**config.mk**
```make
export PLATFORM = ihp-sg13g2
export DESIGN_NAME = fetch_unit
export DESIGN_NICKNAME = d
export VERILOG_FILES = /design/src/rtl/fetch_unit.sv
export SDC_FILE = /design/constraint.sdc
export NUM_CORES = 1
export LEC_CHECK = 0
export ABC_AREA = 1
export BUFFER_PORTS_ARGS = -buffer_cell sg13g2_buf_2
export CELL_PAD_IN_SITES_DETAIL_PLACEMENT = 1
export CELL_PAD_IN_SITES_GLOBAL_PLACEMENT = 1
export CORE_ASPECT_RATIO = 0.8
export CORE_MARGIN = 20
export CORE_UTILIZATION = 40
export DETAILED_ROUTE_END_ITERATION = 8
export PLACE_DENSITY = 0.75
export SYNTH_ARGS = -nofsm -noshare
export SYNTH_HDL_FRONTEND = slang
export SYNTH_SLANG_ARGS = --single-unit
export TNS_END_PERCENT = 5
```
**constraint.sdc**
```tcl
create_clock -name clk -period 2.5 [get_ports clk]
set_input_delay 0.25 -clock clk [delete_from_list [all_inputs] [get_ports clk]]
set_output_delay 0.25 -clock clk [all_outputs]
set_load 0.03 [all_outputs]
```
**src/rtl/fetch_unit.sv**
```systemverilog
// Instruction-fetch stage: owns PC and IR, fetches over req/ack,
// and stalls the downstream control unit via en.
module fetch_unit #(
  parameter logic [7:0]  RESET_PC       = 8'h00,
  parameter int unsigned TIMEOUT_CYCLES = 16
) (
  input  logic        clk,
  input  logic        reset,
  input  logic        inc_pc,
  input  logic        pc_src,
  input  logic [7:0]  jump_addr,
  input  logic        halted,
  output logic        imem_req,
  output logic [7:0]  imem_addr,
  input  logic        imem_ack,
  input  logic [15:0] imem_rdata,
  output logic [15:0] instruction,
  output logic [7:0]  pc_out,
  output logic        en,
  output logic        fault,
  output logic [15:0] instr_count
);

  typedef enum logic [1:0] {
    RUN        = 2'd0,
    FETCH_WAIT = 2'd1,
    STOPPED    = 2'd2
  } state_e;

  state_e      state_q, state_d;
  logic [7:0]  pc_q, pc_d;
  logic [15:0] ir_q, ir_d;
  logic        stale_q, stale_d;
  logic        fault_q, fault_d;
  logic [15:0] cnt_q, cnt_d;
  logic [31:0] to_q, to_d;
  logic        to_hit;

  // the request that is missing its ack now would be the last allowed one
  assign to_hit = (TIMEOUT_CYCLES != 32'd0) &&
                  ((to_q + 32'd1) >= TIMEOUT_CYCLES);

  // state and datapath registers
  always_ff @(posedge clk or posedge reset) begin
    if (reset) begin
      state_q <= RUN;
      pc_q    <= RESET_PC;
      ir_q    <= 16'h0000;
      stale_q <= 1'b1;
      fault_q <= 1'b0;
      cnt_q   <= 16'h0000;
      to_q    <= 32'd0;
    end else begin
      state_q <= state_d;
      pc_q    <= pc_d;
      ir_q    <= ir_d;
      stale_q <= stale_d;
      fault_q <= fault_d;
      cnt_q   <= cnt_d;
      to_q    <= to_d;
    end
  end

  // next state and datapath updates; halted always wins
  always_comb begin
    state_d = state_q;
    pc_d    = pc_q;
    ir_d    = ir_q;
    stale_d = stale_q;
    fault_d = fault_q;
    cnt_d   = cnt_q;
    to_d    = to_q;
    unique case (state_q)
      RUN: begin
        if (halted) begin
          state_d = STOPPED;
        end else if (en && pc_src) begin
          pc_d    = jump_addr;
          stale_d = 1'b1;
        end else if (en && inc_pc) begin
          pc_d    = pc_q + 8'd1;
          stale_d = 1'b1;
          cnt_d   = cnt_q + 16'd1;
        end else if (inc_pc && stale_q) begin
          state_d = FETCH_WAIT;
          to_d    = 32'd0;
        end
      end
      FETCH_WAIT: begin
        if (halted) begin
          state_d = STOPPED;
        end else if (imem_ack) begin
          ir_d    = imem_rdata;
          stale_d = 1'b0;
          to_d    = 32'd0;
          state_d = RUN;
        end else if (to_hit) begin
          fault_d = 1'b1;
          state_d = STOPPED;
        end else begin
          to_d = to_q + 32'd1;
        end
      end
      STOPPED: begin
        state_d = STOPPED;
      end
      default: begin
        state_d = STOPPED;
      end
    endcase
  end

  // handshake and stall outputs; en never depends on imem_ack
  always_comb begin
    en       = (state_q == RUN) && !(inc_pc && stale_q) &&
               !halted && !fault_q;
    imem_req = (state_q == FETCH_WAIT);
  end

  assign imem_addr   = pc_q;
  assign pc_out      = pc_q;
  assign instruction = ir_q;
  assign fault       = fault_q;
  assign instr_count = cnt_q;

endmodule

```
==> run_results.csv, run 1 <==
group,metric,value,unit
setup_path,cp-startpoint,"to_q[1]",
setup_path,cp.buffers_inverters,3,
logic_synthesis,synthCells,413,
power_and_ir_drop,power.internal,2.68,mW
cts,htree_levels,4,
logic_synthesis,yosysTopAreaCell,"dfrbpq_1",
floorplan,die_y,157,um
layout,area.growth.synth_to_final,25.6,%
detailed_routing,drt_iter0_markers,85,
setup_path,critical_path_class,"reg -> reg",
timing,setup_slack,-0.00928,ns
setup_path,worst_path_most_repeated_cell,"nand2_1",
setup_path,endpoint,"to_q[1]",
cts,clockBufferDepth,2,
placement,dp_slack,-0.0695,ns
global_route,grt_usage,6.47,%
setup_path,startpoint_type,"flip-flop",
logic_synthesis,synth_most_common_cell,"dfrbpq_1",
floorplan,start_util,41.4,%
global_route,antenna_found_initial,0,
setup_path,cpMaxStageDelayCell,"nand4_1",
setup_path,r2r_start,"to_q[1]",
power_and_ir_drop,switchingPower,0.525,mW
setup_path,regToRegEndpoint,"to_q[1]",
layout,n_antenna_cell,0,
detailed_routing,avgRoutedWirePerCell,24.8,um
placement,hpwl,10500,um
timing,max_slew_margin,86.0,%
power_and_ir_drop,power_density,374,nW/um^2
cts,clk_latency,0.29,ns
floorplan,fp-row-count,30,
setup_path,cp-end-kind,"flip-flop",
placement,placement.cell_area,7720,sq um
logic_synthesis,synthesis.area,6820,sq um
layout,nFillCells,1122,
global_route,grt_pass1_wl,21600,um
logic_synthesis,synthTopCellsByArea,"dfrbpq_1, nand2_1, inv_1",
setup_path,worst-path-stages,24,
floorplan,ios,81,
power_and_ir_drop,p_sw_share,16.4,%
setup_path,ff2ff_path_depth,24,
placement,io_buffers,80,
setup_path,rrSetupSlack,-0.009,ns
timing,period_share,100,%
cts,cts_tree,"done",
worst_hold_path,hold_depth,3,
floorplan,core,16500,sq um
detailed_routing,viasPerCell,5.62,
setup_path,crit_family,"simple AND/OR/NAND/NOR gates",
timing,finalSetupViolCount,3,
layout,layout-drive-gt1-share,26.1,%
placement,place.gp.congestion,0.508,
logic_synthesis,ys_seq_elements,76,
timing,finalHoldViolations,0,
logic_synthesis,synth.distinct_cells,25,
detailed_routing,dr.pass1.iters,4,
outcome,status,"complete, but fails checks",
timing,finalCriticalPeriod,2.51,ns
logic_synthesis,syn_nets,443,
outcome,violations,"fanout limit, setup timing",
setup_path,cpPeakStageDelay,0.20,ns
layout,final_cell_area,8570,sq um
detailed_routing,drc,0,
global_route,gr-total-overflow,0,
power_and_ir_drop,irDropWorstVdd,4.66,mV
detailed_routing,final_antenna_net_count,0,
detailed_routing,drt-total-wl,13600,um
cts,root_buffer,"buf_8",
cts,clkTransAtPathRegs,0.03,ns
floorplan,nWellTaps,0,
global_route,grt_max_degree,17,
timing,rsz0062_at_grt,"true",
setup_path,critPathArrivalTime,2.68,ns
power_and_ir_drop,combPwrFrac,4.6,%
logic_synthesis,yosysSeqAreaShare,54.6,%
power_and_ir_drop,p_leak,494,nW
detailed_routing,vias,3081,
setup_path,cp.required,2.67,ns
floorplan,die_w,186,um
logic_synthesis,netlist_top_cells_count,"dfrbpq_1, inv_1, nand2_1",
timing,max_freq,399,MHz
setup_path,path_cells,"nand2_1, nor3_2, nand4_1, nor3_2, nand4_1, nor3_1, nand4_1, buf_1, buf_1, nand2_1, nand3_1, nor2b_1, nand3_1, a21oi_1, nand2_1, nor2_1, nand2_1, nor2_2, nand2_2, nand2_2, nand2_2, buf_2, nand2_1, nand2_1",
layout,final_nets,576,
timing,drv_fanout,1,
timing,report.final.slew_viol_count,0,
power_and_ir_drop,clkPwrFrac,42.8,%
flow_run,maxCapViolations,0,
timing,finClkSkew,0.00581,ns
logic_synthesis,synth_ff_type,"dfrbpq_1",
power_and_ir_drop,pwr-share-seq,52.6,%
setup_path,critPathMaxFanout,4,
worst_hold_path,min_path_type,"in -> reg",
logic_synthesis,syn_area_per_cell,16.5,sq um
logic_synthesis,yosys_warnings,1,
cts,cts_hold_buf,0,
timing,tightest_slew,0.351,ns
floorplan,die_area,29200,sq um
logic_synthesis,synth_top_area_share,54.6,%
global_route,grt_pass1_vias,3417,
cts,cts_buffers,17,
cts,numClockSinks,76,
timing,holdWs,0.135,ns
worst min-delay path by stage:
stage	startpoint	to	slack (ns)
floorplan	to_q[30]	to_q[30]	0.26
global placement	instr_count[12]	instr_count[12]	0.28
detailed placement	to_q[30]	to_q[30]	0.28
CTS	jump_addr[4]	imem_addr[4]	0.11
global route	jump_addr[3]	imem_addr[3]	0.13
finish	jump_addr[4]	imem_addr[4]	0.13
sequential cells by signal (all words and copies together) (netlist names):
register     cells
to_q            32
instr_count     16
instruction     16
imem_addr        8
state_q          2
fault            1
stale_q          1
per-layer routing:
layer | vias to the layer above | share of wire, % | wire [um] | GRT usage, %
Metal5 | - | 0.28 | 38 | 0
Metal4 | 4 | 0.86 | 117 | 0
Metal3 | 31 | 43 | 5830 | 9.98
Metal2 | 1399 | 56 | 7620 | 16.7
Metal1 | 1647 | - | - | -
cell families after synthesis:
group           after synthesis  share of synthesized area (%)
compound gates               30                           4.28
xor+xnor                     22                           4.68
buf+inv                      79                           7.95
flops                        76                           54.6
mux                          16                           4.25
simple gates                190                           24.3
power by group through the flow:
stage               logic [mW]  registers [mW]  clock network (mW)
floorplan               0.0772            1.71                   0
finish                   0.149            1.69                1.37
global placement         0.145            1.70                   0
global route             0.164            1.69                1.43
CTS                      0.151            1.69                1.39
detailed placement       0.149            1.70                   0
worst reg2reg max path, stage delays in order, from the launching register on:
cell,delay (ns)
dfrbpq_2,0.19
nand2_1,0.08
nor3_2,0.09
nand4_1,0.17
nor3_2,0.13
nand4_1,0.15
nor3_1,0.16
nand4_1,0.20
buf_1,0.11
buf_1,0.08
nand2_1,0.05
nand3_1,0.08
nor2b_1,0.07
nand3_1,0.08
a21oi_1,0.08
nand2_1,0.06
nor2_1,0.07
nand2_1,0.07
nor2_2,0.07
nand2_2,0.06
nand2_2,0.05
nand2_2,0.10
buf_2,0.12
nand2_1,0.04
nand2_1,0.05
through the flow:
stage	power, mW	instances	setup TNS, ns	util [%]
floorplan	1.79	413	-0.382	-
global placement	1.84	520	0	46.8
detailed placement	1.85	520	-1.05	46.8
CTS	3.22	546	0	51.8
global route	3.28	548	-8.42	52.0
finish	3.20	548	-0.0145	52.0
what timing repair did:
item                                    in CTS  in global routing
endpoints found under the setup margin      32                 35
pin swaps                                    4                  5
resized for setup                            5                  3
setup buffers                                5                  2
layout by cell type (no fill, tap or decap), types with 14 or more instances in the layout:
cell type and instances:
nand3_1 19, xnor2_1 20, nor2_2 22, a21oi_1 18, inv_1 69, buf_1 38
buf_16 16, mux2_1 16, nand4_1 14, nand2_1 60, buf_2 86, dfrbpq_1 73
nor2_1 40
area by class of cell:
type | count | area [sq um] | area share [%]
Inverter | 66 | 372 | 4.34
Sequential cell | 76 | 3730 | 43.5
Timing Repair Buffer | 127 | 1130 | 13.1
Multi-Input combinational cell | 258 | 2570 | 30.0
Clock inverter | 4 | 21.8 | 0.254
Clock buffer | 17 | 749 | 8.74
Note: power is estimated with default switching activity, not from simulation.
==> run 2, diff against run 1 <==
- SKIP_CTS_REPAIR_TIMING: default -> 1
==> run_results.csv, run 2 (same netlist as run 1, synthesis figures left out) <==
group,metric,value,unit
outcome,status,"complete, but fails checks",
outcome,violations,"fanout limit, setup timing",
layout,layout-drive-gt1-share,25.2,%
cts,cts_buffers,17,
floorplan,start_util,41.4,%
layout,postLayoutCoreUtil,51.9,%
setup_path,cp-end-kind,"flip-flop",
floorplan,die_area,29200,sq um
global_route,grt_usage,6.35,%
detailed_routing,drt-total-wl,13600,um
placement,placement.cell_area,7720,sq um
cts,clk_latency,0.29,ns
timing,rsz0062_at_grt,"true",
detailed_routing,viasPerCell,5.64,
setup_path,cp-startpoint,"to_q[2]",
global_route,grt_max_degree,17,
layout,area.growth.synth_to_final,25.5,%
cts,htree_levels,4,
power_and_ir_drop,clkPwrFrac,42.7,%
detailed_routing,avgRoutedWirePerCell,24.9,um
timing,finalHoldViolations,0,
layout,final_cell_area,8560,sq um
timing,finalCriticalPeriod,2.60,ns
cts,clockBufferDepth,2,
placement,place.gp.congestion,0.508,
detailed_routing,metal2Wirelength,7620,um
global_route,grt_pass1_vias,3390,
setup_path,critPathArrivalTime,2.77,ns
power_and_ir_drop,p_sw_share,16.3,%
flow_run,maxCapViolations,0,
floorplan,fp-row-count,30,
timing,max_freq,385,MHz
cts,clkTransAtPathRegs,0.03,ns
worst_hold_path,min_path_type,"in -> reg",
floorplan,core,16500,sq um
power_and_ir_drop,fin_total_pwr,3.20,mW
layout,largest_reg_flops,32,
detailed_routing,drt_iter0_markers,98,
floorplan,ios,81,
floorplan,nWellTaps,0,
power_and_ir_drop,power.internal,2.68,mW
power_and_ir_drop,irDropWorstVdd,5.08,mV
timing,finClkSkew,0.00624,ns
setup_path,r2r_start,"to_q[2]",
power_and_ir_drop,switchingPower,0.523,mW
cts,numClockSinks,76,
worst_hold_path,hold_path_startpoint,"jump_addr[4]",
timing,setup_slack,-0.0956,ns
global_route,antenna_found_initial,0,
detailed_routing,dr.pass1.iters,4,
timing,tns,-1.99,ns
timing,holdWs,0.134,ns
placement,io_buffers,80,
placement,hpwl,10500,um
floorplan,die_w,186,um
power_and_ir_drop,combPwrFrac,4.7,%
timing,max_slew_margin,86.1,%
global_route,gr-total-overflow,0,
layout,final_common_cell,"buf_2",
setup_path,critical_path_class,"reg -> reg",
detailed_routing,vias,3091,
setup_path,rrSetupSlack,-0.1,ns
timing,tightest_slew,0.350,ns
timing,finalSetupViolCount,29,
power_and_ir_drop,p_leak,496,nW
power_and_ir_drop,power_density,374,nW/um^2
setup_path,startpoint_type,"flip-flop",
power_and_ir_drop,pwr-share-seq,52.6,%
layout,top_register,"to_q",
detailed_routing,drc,0,
timing,period_share,104,%
cts,root_buffer,"buf_8",
setup_path,critPathMaxFanout,4,
global_route,grt_pass1_wl,21300,um
setup_path,cp.required,2.67,ns
detailed_routing,metal3_wirelength,5830,um
layout,final_nets,576,
cts,cts_tree,"done",
layout,n_antenna_cell,0,
detailed_routing,wl_metal4,133,um
layout,mostFrequentLayoutCells,"buf_2, dfrbpq_1, inv_1",
timing,drv_fanout,1,
detailed_routing,final_antenna_net_count,0,
floorplan,die_y,157,um
timing,report.final.slew_viol_count,0,
==> run 2: routing by layer <==
metal   vias up  GRT usage [%]  share of wire [%]
Metal1     1650              -                  -
Metal2     1409           16.2                 56
Metal3       28           9.95                 43
Metal4        4              0               0.98
Metal5        -              0               0.27
==> run 2: worst paths after layout <==
path                                        to  depth (start not counted)
max in group asynchronous             to_q[11]                          5
worst max register to register         to_q[1]                         22
worst min-delay path              imem_addr[4]                          3
min in group asynchronous       instruction[1]                          2
worst min register to register        to_q[30]                          2
worst max-delay path                   to_q[1]                         22
==> run 2: worst max-delay path, cell delays in order (launching register included) <==
cell      delay (ns)
dfrbpq_1        0.20
nand3_1         0.12
nor3_2          0.11
nand4_1         0.15
nor3_2          0.15
nand4_1         0.18
nor3_2          0.11
nand4_1         0.18
nor3_2          0.14
nand4_1         0.15
buf_2           0.12
buf_1           0.09
nand2_1         0.05
nand3_1         0.08
nor2_1          0.08
nand2_1         0.07
nor2_2          0.07
nand2_2         0.06
nand2_2         0.05
nand2_2         0.10
buf_2           0.13
nand2_1         0.04
nand2_1         0.05
==> run 2: area by class of cell <==
cell class              count  area, sq um
clock inverters             4         21.8
multi-input cells         258         2570
clock buffers              17          749
repair buffers            127         1120
fillers                  1118         7930
inverters                  66          372
flip-flops and latches     76         3720
==> run 2: power groups by stage <==
| stage | Clock [mW] | Sequential, mW | Combinational [mW] |
|---|---|---|---|
| 2_1_floorplan | 0 | 1.71 | 0.0772 |
| 3_3_place_gp | 0 | 1.70 | 0.145 |
| 3_5_place_dp | 0 | 1.70 | 0.149 |
| 4_1_cts | 1.39 | 1.69 | 0.151 |
| 5_1_grt | 1.43 | 1.69 | 0.164 |
| 6_report | 1.37 | 1.68 | 0.149 |
==> run 2: metrics by stage <==
step	setup WS [ns]	std cells
after floorplan	-0.0218	413
after global placement	0.0436	520
after detailed placement	-0.0695	520
after CTS	-0.128	541
after global routing	-0.362	548
final	-0.0956	548
==> run 3, diff against run 2 <==
- CORE_UTILIZATION: 40 -> 41
- PLACE_DENSITY: 0.75 -> default
- PLACE_DENSITY_LB_ADDON: default -> 0.1
- clock period: 2.5 -> 2.9 ns (I/O delays scaled with it)
==> run_results.csv, run 3 (same netlist as run 1, synthesis figures left out) <==
group,metric,value,unit
outcome,status,"complete, but fails checks",
outcome,violations,"fanout limit",
detailed_routing,viasPerCell,5.40,
flow_run,maxCapViolations,0,
layout,mostFrequentLayoutCells,"buf_2, dfrbpq_1, inv_1",
detailed_routing,final_antenna_net_count,0,
placement,io_buffers,80,
cts,clkTransAtPathRegs,0.03,ns
timing,period_share,93.4,%
global_route,grt_usage,6.29,%
layout,final_cell_area,8540,sq um
floorplan,die_w,184,um
detailed_routing,dr.pass1.iters,4,
timing,finClkSkew,0.00589,ns
placement,placement.cell_area,7620,sq um
global_route,gr-total-overflow,0,
worst_hold_path,hold_depth,3,
layout,nFillCells,1053,
detailed_routing,drt-total-wl,12800,um
setup_path,cpMaxStageDelayCell,"nand4_1",
timing,report.final.slew_viol_count,0,
global_route,grt_max_degree,17,
cts,clockBufferDepth,2,
timing,finalHoldViolations,0,
setup_path,cp-end-kind,"flip-flop",
global_route,grt_use_metal4,0,%
cts,cts_tree,"done",
global_route,top_usage_layer,"Metal2",
detailed_routing,drt_iter0_markers,97,
timing,drv_fanout,1,
global_route,grt_use_metal2,15.2,%
detailed_routing,drc,0,
setup_path,path_cells,"nand3_1, nor3_2, nand4_1, buf_2, nor3_2, nand4_1, nor3_2, nand4_1, nor3_2, nand4_1, nor2_2, nand3_1, xnor2_1, nor2b_2, nand2_2, nand2_2, nand2_2, buf_8, nand2_1, nand2_1",
power_and_ir_drop,fin_total_pwr,2.76,mW
placement,hpwl,9890,um
floorplan,start_util,43.2,%
layout,final_common_cell,"buf_2",
cts,numClockSinks,76,
layout,layout-drive-gt1-share,26.2,%
timing,max_freq,369,MHz
floorplan,core,15800,sq um
global_route,use_metal3,10.5,%
power_and_ir_drop,p_leak,458,nW
setup_path,crit_family,"simple AND/OR/NAND/NOR gates",
power_and_ir_drop,irDropWorstVdd,6.25,mV
timing,setup_slack,0.190,ns
layout,area.growth.synth_to_final,25.1,%
timing,finalCriticalPeriod,2.71,ns
setup_path,cp.buffers_inverters,2,
setup_path,ff2ff_path_depth,20,
setup_path,startpoint_type,"flip-flop",
global_route,grt_pass1_vias,3253,
worst_hold_path,min_path_type,"in -> reg",
placement,place.gp.congestion,0.506,
floorplan,die_area,28600,sq um
detailed_routing,vias,2923,
layout,top_register,"to_q",
placement,dp_slack,0.155,ns
timing,tns,0,ns
setup_path,critical_path_class,"reg -> reg",
floorplan,fp-row-count,29,
layout,final_nets,569,
layout,largest_reg_flops,32,
cts,clk_latency,0.29,ns
global_route,antenna_found_initial,0,
timing,tightest_slew,0.362,ns
global_route,grt_pass1_wl,20400,um
floorplan,nWellTaps,0,
timing,max_slew_margin,85.6,%
floorplan,die_y,155,um
timing,finalSetupViolCount,0,
setup_path,worst-path-stages,20,
layout,fin_cells,541,
cts,htree_levels,4,
cts,root_buffer,"buf_8",
detailed_routing,avgRoutedWirePerCell,23.7,um
setup_path,critPathArrivalTime,2.88,ns
setup_path,critPathMaxFanout,5,
placement,numPlacedInstances,507,
setup_path,cp.required,3.07,ns
layout,n_antenna_cell,0,
setup_path,cpPeakStageDelay,0.20,ns
timing,rsz0062_at_grt,"true",
cts,cts_buffers,17,
power_and_ir_drop,power_density,323,nW/um^2
floorplan,ios,81,
-- run 3: cell count changes in the layout (fill, tap and decap cells not counted) --
| cell | before | now |
|---|---|---|
| buf_2 | 84 | 82 |
| buf_1 | 40 | 34 |
| nand2_2 | 3 | 5 |
| buf_8 | 4 | 5 |
| nand2_1 | 60 | 58 |
| dfrbpq_2 | 0 | 3 |
| dfrbpq_1 | 76 | 73 |
-- run 3: area by class of cell --
type | count | area [sq um] | area share, %
Clock inverter | 4 | 21.8 | 0.255
Clock buffer | 17 | 749 | 8.78
Timing Repair Buffer | 120 | 1090 | 12.7
Sequential cell | 76 | 3730 | 43.7
Inverter | 66 | 372 | 4.36
Multi-Input combinational cell | 258 | 2580 | 30.2
-- run 3: final timing paths --
kind                                       from  slack (ns)              end
worst min-delay path               jump_addr[2]        0.17     imem_addr[2]
max in group asynchronous                 reset        1.86   instr_count[1]
min in group asynchronous                 reset        0.32         to_q[30]
worst max register to register          to_q[2]        0.19          to_q[0]
worst max-delay path                    to_q[2]        0.19          to_q[0]
worst min register to register  instr_count[15]        0.28  instr_count[15]
-- run 3: tightest hold or removal path, cell delays in order --
cell and delay (ns):
buf_2 0.06, nand2_1 0.03, a21oi_1 0.05
-- run 3: per-layer routing --
layer | vias up | wire length [um]
Metal2 | 1275 | 6870
Metal4 | 2 | 60
Metal1 | 1627 | -
Metal3 | 19 | 5900
Metal5 | - | 6
-- run 3: stage by stage --
stage | utilization [%] | hold WS (ns)
after CTS | 53.2 | 0.160
after detailed placement | 48.3 | 0.278
final | 54.1 | 0.173
after global routing | 54.1 | 0.158
after global placement | 48.3 | 0.275
after floorplan | - | 0.265
-- run 3: where the power goes --
| part | internal (mW) | switching [mW] |
|---|---|---|
| clock network | 0.828 | 0.350 |
| logic | 0.0474 | 0.0773 |
| registers | 1.43 | 0.0187 |
